**src/rtl/wishbone_to_axi4_master.sv**
```systemverilog
// Wishbone classic slave to single-beat AXI4 master bridge.
// It keeps one transaction in flight. It issues no bursts. An AXI
// SLVERR or DECERR response is returned to the Wishbone side as WB_ERR.
module wishbone_to_axi4_master #(
  parameter int ADDR_WIDTH = 32,
  parameter int DATA_WIDTH = 32,
  parameter int ID_WIDTH   = 4,
  parameter int AXI_ID     = 0
) (
  input  logic                    clk,
  input  logic                    rst_n,
  // Wishbone slave port
  input  logic                    WB_CYC,
  input  logic                    WB_STB,
  input  logic                    WB_WE,
  input  logic [ADDR_WIDTH-1:0]   WB_ADDR,
  input  logic [DATA_WIDTH-1:0]   WB_WDATA,
  input  logic [DATA_WIDTH/8-1:0] WB_SEL,
  output logic [DATA_WIDTH-1:0]   WB_RDATA,
  output logic                    WB_ACK,
  output logic                    WB_ERR,
  // AXI4 write address channel
  output logic [ID_WIDTH-1:0]     M_AXI_AWID,
  output logic [ADDR_WIDTH-1:0]   M_AXI_AWADDR,
  output logic [7:0]              M_AXI_AWLEN,
  output logic [2:0]              M_AXI_AWSIZE,
  output logic [1:0]              M_AXI_AWBURST,
  output logic                    M_AXI_AWVALID,
  input  logic                    M_AXI_AWREADY,
  // AXI4 write data channel
  output logic [DATA_WIDTH-1:0]   M_AXI_WDATA,
  output logic [DATA_WIDTH/8-1:0] M_AXI_WSTRB,
  output logic                    M_AXI_WLAST,
  output logic                    M_AXI_WVALID,
  input  logic                    M_AXI_WREADY,
  // AXI4 write response channel
  input  logic [ID_WIDTH-1:0]     M_AXI_BID,
  input  logic [1:0]              M_AXI_BRESP,
  input  logic                    M_AXI_BVALID,
  output logic                    M_AXI_BREADY,
  // AXI4 read address channel
  output logic [ID_WIDTH-1:0]     M_AXI_ARID,
  output logic [ADDR_WIDTH-1:0]   M_AXI_ARADDR,
  output logic [7:0]              M_AXI_ARLEN,
  output logic [2:0]              M_AXI_ARSIZE,
  output logic [1:0]              M_AXI_ARBURST,
  output logic                    M_AXI_ARVALID,
  input  logic                    M_AXI_ARREADY,
  // AXI4 read data channel
  input  logic [ID_WIDTH-1:0]     M_AXI_RID,
  input  logic [DATA_WIDTH-1:0]   M_AXI_RDATA,
  input  logic [1:0]              M_AXI_RRESP,
  input  logic                    M_AXI_RLAST,
  input  logic                    M_AXI_RVALID,
  output logic                    M_AXI_RREADY
);

  typedef enum logic [2:0] {
    S_IDLE, S_WRITE, S_WR_RESP, S_RD_ADDR, S_RD_DATA, S_DONE
  } state_t;

  state_t r_state;
  state_t w_state_nxt;

  // Latched request
  logic [ADDR_WIDTH-1:0]   r_addr;
  logic [DATA_WIDTH-1:0]   r_wdata;
  logic [DATA_WIDTH/8-1:0] r_sel;

  // Registered AXI handshake outputs and write-channel completion flags
  logic r_awvalid, r_wvalid, r_arvalid, r_bready, r_rready;
  logic r_aw_done, r_w_done;
  logic w_awvalid_nxt, w_wvalid_nxt, w_arvalid_nxt, w_bready_nxt, w_rready_nxt;
  logic w_aw_flag_nxt, w_w_flag_nxt;

  // Response bookkeeping
  logic                  r_err;
  logic [DATA_WIDTH-1:0] r_rdata;

  logic w_req, w_aw_fire, w_w_fire, w_aw_done_nxt, w_w_done_nxt;
  logic w_unused;

  assign w_req         = WB_CYC & WB_STB;
  assign w_aw_fire     = r_awvalid & M_AXI_AWREADY;
  assign w_w_fire      = r_wvalid  & M_AXI_WREADY;
  assign w_aw_done_nxt = r_aw_done | w_aw_fire;
  assign w_w_done_nxt  = r_w_done  | w_w_fire;

  // Response IDs and RLAST carry no information for single-beat, single-ID traffic
  assign w_unused = ^{M_AXI_BID, M_AXI_RID, M_AXI_RLAST};

  // State register
  always_ff @(posedge clk or negedge rst_n) begin
    // NOTE: sequential state uses non-blocking assignments so every flop samples pre-edge values.
    if (!rst_n) r_state <= S_IDLE;
    else        r_state <= w_state_nxt;
  end

  // Next-state logic
  always_comb begin
    // NOTE: default first so no path through the case leaves a variable unassigned (no latch).
    w_state_nxt = r_state;
    case (r_state)
      S_IDLE:    if (w_req) w_state_nxt = WB_WE ? S_WRITE : S_RD_ADDR;
      S_WRITE:   if (w_aw_done_nxt && w_w_done_nxt) w_state_nxt = S_WR_RESP;
      S_WR_RESP: if (M_AXI_BVALID) w_state_nxt = S_DONE;
      S_RD_ADDR: if (M_AXI_ARREADY) w_state_nxt = S_RD_DATA;
      S_RD_DATA: if (M_AXI_RVALID) w_state_nxt = S_DONE;
      S_DONE:    w_state_nxt = S_IDLE;
      default:   w_state_nxt = S_IDLE;
    endcase
  end

  // Output logic: next values of the registered AXI handshakes, derived from the next state
  always_comb begin
    w_aw_flag_nxt = 1'b0;
    w_w_flag_nxt  = 1'b0;
    if (r_state == S_WRITE) begin
      w_aw_flag_nxt = w_aw_done_nxt;
      w_w_flag_nxt  = w_w_done_nxt;
    end
    w_awvalid_nxt = (w_state_nxt == S_WRITE) && !w_aw_flag_nxt;
    w_wvalid_nxt  = (w_state_nxt == S_WRITE) && !w_w_flag_nxt;
    w_arvalid_nxt = (w_state_nxt == S_RD_ADDR);
    w_bready_nxt  = (w_state_nxt == S_WR_RESP);
    w_rready_nxt  = (w_state_nxt == S_RD_DATA);
  end

  // Handshake output registers; reset drops every VALID/READY at once
  always_ff @(posedge clk or negedge rst_n) begin
    if (!rst_n) begin
      r_awvalid <= 1'b0;
      r_wvalid  <= 1'b0;
      r_arvalid <= 1'b0;
      r_bready  <= 1'b0;
      r_rready  <= 1'b0;
      r_aw_done <= 1'b0;
      r_w_done  <= 1'b0;
    end else begin
      r_awvalid <= w_awvalid_nxt;
      r_wvalid  <= w_wvalid_nxt;
      r_arvalid <= w_arvalid_nxt;
      r_bready  <= w_bready_nxt;
      r_rready  <= w_rready_nxt;
      r_aw_done <= w_aw_flag_nxt;
      r_w_done  <= w_w_flag_nxt;
    end
  end

  // Request capture; only an idle bridge accepts a new strobe
  always_ff @(posedge clk or negedge rst_n) begin
    if (!rst_n) begin
      r_addr  <= '0;
      r_wdata <= '0;
      r_sel   <= '0;
    end else if (r_state == S_IDLE && w_req) begin
      r_addr  <= WB_ADDR;
      r_wdata <= WB_WDATA;
      r_sel   <= WB_SEL;
    end
  end

  // Response capture; read data survives until the next read completes
  always_ff @(posedge clk or negedge rst_n) begin
    if (!rst_n) begin
      r_err   <= 1'b0;
      r_rdata <= '0;
    end else if (r_state == S_WR_RESP && M_AXI_BVALID) begin
      r_err   <= (M_AXI_BRESP != 2'b00);
    end else if (r_state == S_RD_DATA && M_AXI_RVALID) begin
      r_err   <= (M_AXI_RRESP != 2'b00);
      r_rdata <= M_AXI_RDATA;
    end
  end

  // Wishbone completion: one-cycle pulse in DONE, withheld if the master abandoned the cycle
  assign WB_ACK   = (r_state == S_DONE) && WB_CYC && !r_err;
  assign WB_ERR   = (r_state == S_DONE) && WB_CYC &&  r_err;
  assign WB_RDATA = r_rdata;

  assign M_AXI_AWID    = ID_WIDTH'(AXI_ID);
  assign M_AXI_AWADDR  = r_addr;
  assign M_AXI_AWLEN   = 8'd0;
  assign M_AXI_AWSIZE  = 3'b010;
  assign M_AXI_AWBURST = 2'b01;
  assign M_AXI_AWVALID = r_awvalid;

  assign M_AXI_WDATA   = r_wdata;
  assign M_AXI_WSTRB   = r_sel;
  assign M_AXI_WLAST   = 1'b1;
  assign M_AXI_WVALID  = r_wvalid;

  assign M_AXI_BREADY  = r_bready;

  assign M_AXI_ARID    = ID_WIDTH'(AXI_ID);
  assign M_AXI_ARADDR  = r_addr;
  assign M_AXI_ARLEN   = 8'd0;
  assign M_AXI_ARSIZE  = 3'b010;
  assign M_AXI_ARBURST = 2'b01;
  assign M_AXI_ARVALID = r_arvalid;

  assign M_AXI_RREADY  = r_rready;

endmodule
```
**config.mk**
```make
export PLATFORM = ihp-sg13g2
export DESIGN_NAME = wishbone_to_axi4_master
export DESIGN_NICKNAME = d
export VERILOG_FILES = /design/src/rtl/wishbone_to_axi4_master.sv
export SDC_FILE = /design/constraint.sdc
export NUM_CORES = 1
export LEC_CHECK = 0
export ABC_CLOCK_PERIOD_IN_PS = 1200
export BUFFER_PORTS_ARGS = -buffer_cell sg13g2_buf_2
export CAP_MARGIN = 20
export CORE_ASPECT_RATIO = 2
export CORE_MARGIN = 20
export CORE_UTILIZATION = 46
export CTS_CLUSTER_DIAMETER = 60
export DETAILED_ROUTE_END_ITERATION = 12
export PLACE_DENSITY = 0.94
export SLEW_MARGIN = 5
export SYNTH_ARGS = -nofsm -noshare
export SYNTH_HDL_FRONTEND = slang
export SYNTH_SLANG_ARGS = --single-unit
export TNS_END_PERCENT = 50
```
**constraint.sdc**
```tcl
create_clock -name clk -period 1.2 [get_ports clk]
set_clock_uncertainty 0.15 [all_clocks]
set_input_delay 0.24 -clock clk [delete_from_list [all_inputs] [get_ports clk]]
set_output_delay 0.24 -clock clk [all_outputs]
set_load 0.1 [all_outputs]
```
Word level (Yosys, flattened, before mapping)
Cells that the tools add are included.

Register bits: 111.

Bitwise logic cells: 6. Equality and inequality tests: 9. Muxes and demuxes: 11. Reductions and logical operators: 17.

Operator list (number): 3-bit two-way mux (5); 3-bit case mux with 5 select lines (1); 3-bit by 2-bit equality test with 1-bit output, second input constant (4); 3-bit equality test, second input constant (3); 1-bit logical AND (9); 3-bit by 1-bit equality test with 1-bit output, second input constant (2); 2-bit nonzero test (3); 1-bit two-way mux (4); 1-bit bitwise AND (3); 1-bit zero test (3); 3-bit zero test (1); 2-bit two-way mux (1); 1-bit OR (2); 2-bit AND reduction (1); 1-bit inverter (1).

Logic depth before layout (Yosys ltp)
Gate-level depths: netlist of run 1.

Depth after elaboration: 7. Mapped depth: 6. Mapped depth without buffers: 4.

Least setup slack after synthesis of run 1
OpenSTA, ideal clock, no wires.

Path kind: flip-flop to output port. From: register r_state[2]. To: output port WB_ACK. Path buffers: 0. Data required time: 0.810 ns. Slack: -0.300 ns. Stages on the path, launching flop included: 4. Arrival time: 1.110 ns. Cell sequence: dfrbpq_1 -> nor2b_1 -> nand3_1 -> nor2_1.

Longest elaborated chain between the ends: 3.

Ends and longest elaborated chain: from (decl) (line 62) `state_t r_state;`; from (signal assigned) (line 96) `else r_state <= w_state_nxt;`; 3-bit equality test (line 177) `assign WB_ACK = (r_state == S_DONE) && WB_CYC && !r_err;`; 1-bit logical AND (2 in series) (line 177); to (decl) (line 20) `output logic WB_ACK,`.

No other way between the ends.

Worst setup path in the final report of run 1
From: register r_state[2]. To: register r_addr[29], in the netlist M_AXI_ARADDR[29].

Longest elaborated chain between the ends: 2.

Ends and longest elaborated chain: 3-bit zero test (line 156) `end else if (r_state == S_IDLE && w_req) begin`; 1-bit logical AND (line 156); to (signal assigned) (line 153) `r_addr <= '0;`; to (signal assigned) (line 157) `r_addr <= WB_ADDR;`; to (decl) (line 66) `logic [ADDR_WIDTH-1:0] r_addr;`.

No other way between the ends. A chain may end at the register's enable or synchronous reset.

==> metrics.cfg, run 1 <==
[setup_path]
critPathLaunch = r_state[2]
rrSetupSlack_ns = -0.20
crit_path_start_kind = flop
max_stage_delay_ns = 0.18
crit_path_max_fanout = 8
endpoint = M_AXI_ARADDR[29]
cp.arrival_ns = 1.41
cp-end-kind = flop
path_class = reg2reg
path_depth = 9
cp.required_ns = 1.22
rr_worst_depth = 9
slowest_stage = dfrbpq_2
crit_chain = buf_1 > buf_8 > buf_8 > nor2b_2 > nand3_1 > buf_2 > buf_16 > buf_16 > mux2_1
crit_family = buffers and inverters
crit_buf_inv = 6
r2r_start = r_state[2]
timing.rr.end = M_AXI_ARADDR[29]

[synthesis]
synth_area_leader_cell = dfrbpq_1
synthesis.instances = 337
postSynthAreaPerCell_um2 = 25.5
synth_common_cells = dfrbpq_1, mux2_1, buf_1
yosysSeqAreaShare_pct = 63.2
ys_warn_count = 1
ys_types = 24
synthesis.area_um2 = 8610
ys.flop_type = dfrbpq_1
yosys-top-cells-area = dfrbpq_1, mux2_1, buf_1
yosysMostFrequentCell = dfrbpq_1
ys_seq_elements = 111
synth_top_area_share_pct = 63.2

[clock_tree]
cts_root_buf = buf_8
cts.sinks = 111
cts_buffer_depth = 2
cts.reportedPaths.clkPinSlew_ns = 0.03
cts_max_level = 4
cts_tree = done
cts_buffers = 17
clk_latency_ns = 0.29

[floorplan]
dieWidth_um = 137
io-pin-count = 297
taps = 0
die_area_um2 = 31900
die_h_um = 233
rows = 50
start_util_pct = 47.2
core_um2 = 18200

[global_routing]
first_global_vias = 4251
antenna_found_initial = 0
grt_start_max_net_pins = 17
grt_util_all_layers_pct = 11.3
grt_overflow = 0
grt_pass1_wl_um = 37500

[placement]
place_area_um2 = 10800
dp_slack_ns = -0.0993
dp_hpwl_um = 18900
dp.cells = 588
io_buffers = 252
globalplace.congestion = 0.656

[timing]
max_slew.worst_pin.slew_ns = 0.247
tns_ns = -10.88
hold_viol_final = 0
maxSlewViolCount = 0
maxClockFrequency_mhz = 717
whs_ns = 0.0228
fin_crit_sh_pct = 116
min_period_ns = 1.40
relSlewSlack_pct = 90.2
drv_fanout = 1
timing.final.ws_setup_ns = -0.195
finalSetupViolCount = 89
rsz0062_at_grt = yes

[route]
wirelength_um = 27800
drt-initial-drc-count = 281
ant_nets = 0
first_pass_iters = 4
post_drt_wl_per_cell_um = 37.8
dr_total_vias = 4149
drc = 0
routed_via_density = 5.64

[worst_hold_path]
hp-class = in2reg

[pwr]
power_density_nw_per_um2 = 1740
vdd_ir_drop_max_v = 0.0140
pwr-share-comb_pct = 52.5
p_sw_share_pct = 47.5
pwr-share-seq_pct = 34.3
p_leak_uw = 0.451
switchingPower_uw = 11500
p_int_uw = 12700
pwr-share-clk_pct = 13.2

[final_layout]
fin_cells = 735
nFillCells = 593
num_antenna_cells = 0
fin_area_um2 = 13900
area_growth_pct = 61.1
nNetsFinal = 845
drive_gt1_share_pct = 43.1

[outcome]
violations = fanout limit, setup timing
status = finished, violations left

[job]
maxCapViolCount = 0

[cells in the final DEF (no fill, tap or decap), drive strengths merged]
cell type	Yosys	routed
or4	1	1
and3	1	1
nor2b	3	3
mux2	101	101
dlygate4sd3	0	105
or2	2	2
a21oi	6	6
nor3	1	1
o21ai	3	3
nand4	3	3
nand2b	1	1
nand3b	2	2
buf	80	339
a22oi	1	1
tiehi	1	5
dfrbpq	111	111
nand2	6	6
nand3	3	3
nor2	8	8
inv	2	3
tielo	1	30
[flip-flops by register name (all words and copies together), names as in the netlist, 3 cells and up]
signal / cells
WB_RDATA: 32
r_state: 3
M_AXI_WSTRB: 4
M_AXI_ARADDR: 32
M_AXI_WDATA: 32
[worst min path at each step]
| stage | from | cells past startpoint | end |
|---|---|---|---|
| global route | WB_WE | 4 | M_AXI_ARVALID |
| detailed placement | M_AXI_WDATA[18] | 1 | M_AXI_WDATA[18] |
| CTS | WB_WE | 4 | M_AXI_ARVALID |
| floorplan | r_aw_done | 2 | r_aw_done |
| global placement | M_AXI_WDATA[27] | 1 | M_AXI_WDATA[27] |
| finish | WB_WE | 4 | M_AXI_ARVALID |
[layer usage]
layer / GRT usage, % / up-vias / routed length [µm]
Metal1: - / 1930 / -
Metal2: 30.8 / 2046 / 15500
Metal3: 15.3 / 173 / 10900
Metal4: 0.785 / 0 / 1430
Metal5: 0 / - / 0
[power groups by stage]
| stage | clock network [µW] | logic, µW | registers [µW] |
|---|---|---|---|
| global route | 3380 | 13000 | 8430 |
| floorplan | 0 | 4150 | 13900 |
| global placement | 0 | 11700 | 8160 |
| detailed placement | 0 | 11900 | 8230 |
| CTS | 3210 | 12200 | 8220 |
| finish | 3200 | 12700 | 8300 |
[worst register-to-register path: stages, from the launching register on]
cell	delay (ns)
dfrbpq_2	0.18
buf_1	0.08
buf_8	0.08
buf_8	0.08
nor2b_2	0.07
nand3_1	0.16
buf_2	0.14
buf_16	0.10
buf_16	0.09
mux2_1	0.15
[metrics by stage]
stage	total power, µW	util [%]
after floorplan	18000	-
after global placement	19900	59.0
after detailed placement	20100	59.0
after CTS	23600	73.4
after global routing	24800	76.0
final	24200	76.0
[timing repair]
| action | CTS | global route |
|---|---|---|
| setup endpoints to repair | 3 | 100 |
| setup buffers | 3 | 8 |
| endpoints found under the hold margin | 104 | 0 |
| gates resized for setup | 4 | 48 |
| hold buffers | 105 | 0 |
| pin swaps | 4 | 4 |
[kinds of logic (layout without fill, tap and decap cells)]
group                  count (synthesis)  after routing  synth area share [%]
AOI/OAI and AO/OA                     10             10                  1.07
buffers and inverters                 82            447                  11.0
DFF                                  111            111                  63.2
muxes                                101            101                  21.3
other                                  2             35                 0.169
and+or+nand+nor                       31             31                  3.27
[final cells by class]
| class | instances | area, µm² | share of cell area (%) |
|---|---|---|---|
| multi-input cells | 142 | 2220 | 16.0 |
| clock inverters | 1 | 5.44 | 0.0393 |
| clock buffers | 31 | 851 | 6.14 |
| tie cells | 35 | 254 | 1.83 |
| inverters | 2 | 10.9 | 0.0785 |
| flip-flops and latches | 111 | 5440 | 39.3 |
| repair buffers | 413 | 5080 | 36.6 |
No activity file was read; power rests on OpenSTA's default activity.
==> run 2, diff against run 1 <==
Settings changed: CORE_MARGIN 20 to not set, PLACE_DENSITY 0.94 to 0.83.
==> run 2 against run 1 <==
Against the previous run: the run still ends with fanout limit, setup timing unresolved; flip-flop and latch count stayed put; total power is 0.75% higher; sequential power hardly changed; combinational power hardly changed; wire length is 5.9% lower; core utilization is 2.8 points higher; via count is 0.29% lower; clock power hardly changed; first-iteration DRC count is 12% higher; largest cell class is now buffers; highest routed layer is now Metal5.
==> metrics.cfg, run 2 (synthesized netlist as in run 1, its figures left out) <==
[timing]
hold_viol_final = 0  ; unchanged
maxClockFrequency_mhz = 715  ; -0.19%
tns_ns = -2.47  ; +8.41 ns
timing.final.ws_setup_ns = -0.198  ; -0.00265 ns
relSlewSlack_pct = 88.9  ; -1.2 points
maxSlewViolCount = 0  ; unchanged
rsz0062_at_grt = yes
fin_crit_sh_pct = 116  ; +0.22 points
finalSetupViolCount = 47  ; -47%
min_period_ns = 1.40  ; +0.00265 ns
max_slew.worst_pin.slew_ns = 0.278  ; +0.0310 ns
drv_fanout = 1  ; unchanged

[final_layout]
postLayoutCoreUtil_pct = 78.8  ; +2.8 points
num_antenna_cells = 0  ; unchanged
area_growth_pct = 66.2
drive_gt1_share_pct = 42.6  ; -0.52 points
layout_commonest_cell = buf_2
nNetsFinal = 868  ; +2.7%
final_cell_mix = buf_2, dfrbpq_1, dlygate4sd3_1

[floorplan]
die_h_um = 228  ; -2.1%
start_util_pct = 47.4  ; +0.24 points
io-pin-count = 297  ; unchanged
dieWidth_um = 132  ; -3.7%
core_um2 = 18100  ; -0.50%
taps = 0  ; unchanged
rows = 50  ; unchanged
die_area_um2 = 30100  ; -5.7%

[outcome]
violations = fanout limit, setup timing
status = finished, violations left

[pwr]
vdd_ir_drop_max_v = 0.0209  ; +50%
p_leak_uw = 0.428  ; -5.2%
power_density_nw_per_um2 = 1700  ; -2.3%

[global_routing]
grt_util_all_layers_pct = 11.1  ; -0.27 points
grt_start_max_net_pins = 17  ; unchanged
grt_pass1_wl_um = 35200  ; -6.2%
grt_overflow = 0  ; unchanged
antenna_found_initial = 0  ; unchanged
first_global_vias = 4173  ; -1.8%

[route]
ant_nets = 0  ; unchanged
drt-initial-drc-count = 315  ; +12%
wirelength_um = 26200  ; -5.9%
routed_via_density = 5.46  ; -3.3%
drc = 0  ; unchanged
wl_metal2_um = 15000  ; -3.3%
post_drt_wl_per_cell_um = 34.5  ; -8.8%
first_pass_iters = 4  ; unchanged
dr_total_vias = 4137  ; -0.29%
route.metal4.wl_um = 953  ; -33%
routed-wl-metal3_um = 10200  ; -6.2%

[placement]
globalplace.congestion = 0.633  ; -3.4%
io_buffers = 252  ; unchanged
dp_slack_ns = -0.0690  ; +0.0303 ns
dp_hpwl_um = 17300  ; -8.4%

[setup_path]
path_class = reg2out
crit_path_start_kind = flop
cp.arrival_ns = 1.01  ; -0.40 ns
rrSetupSlack_ns = -0.19  ; about the same
cp.required_ns = 0.81  ; -0.41 ns
crit_path_max_fanout = 2  ; -6
cp-end-kind = output pin

[clock_tree]
cts.sinks = 111  ; unchanged
cts_buffers = 17  ; unchanged
clk_latency_ns = 0.29  ; about the same
cts_buffer_depth = 2  ; unchanged
cts_max_level = 4  ; unchanged
cts.reportedPaths.clkPinSlew_ns = 0.03  ; about the same
cts_tree = done
cts_root_buf = buf_8

[worst_hold_path]
hp-class = in2reg

[job]
maxCapViolCount = 0  ; unchanged

## run 2: metal layers
metal | vias up | GRT usage (%) | part of all wire (%)
Metal5 | - | 0 | 0.027
Metal4 | 2 | 0.394 | 3.6
Metal3 | 149 | 14.8 | 39
Metal2 | 2004 | 31.3 | 57
Metal1 | 1982 | - | -
## run 2: area by class of cell
cell class	instances	area (µm²)
clock buffer	31	851
clock inverter	1	5.44
fill	555	3840
inverter	2	10.9
multi-input combinational	142	2220
sequential	111	5440
tie	35	254
timing repair buffer	436	5520
## run 2: metrics by stage
step | power [µW] | hold WS, ns | instances | instance area [µm²]
finish | 24400 | 0.0500 | 758 | 14300
floorplan | 18000 | 0.158 | 370 | 8890
global route | 25000 | 0.0451 | 758 | 14300
CTS | 23600 | 0.000654 | 740 | 13500
detailed placement | 20100 | 0.159 | 601 | 10900
global placement | 19900 | 0.158 | 601 | 10900
## run 2: critical path, cell delays in order (launching register included)
cell      delay (ns)
dfrbpq_2        0.19
nor2b_2         0.11
nand3_1         0.11
buf_4           0.11
nor2_2          0.07
buf_8           0.12
## run 2: timing repair
item,in CTS,in global routing
hold buffers,105,1
gates cloned,0,0
pin swaps,4,4
resized for setup,4,60
hold endpoints to repair,104,1
setup buffers,2,17
endpoints found under the setup margin,2,98
## run 2: worst paths after layout
| check | start | end | cells after the start |
|---|---|---|---|
| max | r_state[2] | WB_ERR | 5 |
| min | M_AXI_BVALID | r_err | 3 |
| max reg2reg | r_state[1] | M_AXI_RREADY | 11 |
| min reg2reg | M_AXI_WDATA[16] | M_AXI_WDATA[16] | 1 |
| max in group asynchronous | rst_n | WB_RDATA[31] | 5 |
| min in group asynchronous | rst_n | WB_RDATA[26] | 2 |
## run 2: where the power goes
group	switching, µW	internal, µW
Clock	1090	2130
Sequential	782	7490
Combinational	9590	3270
Total	11500	12900
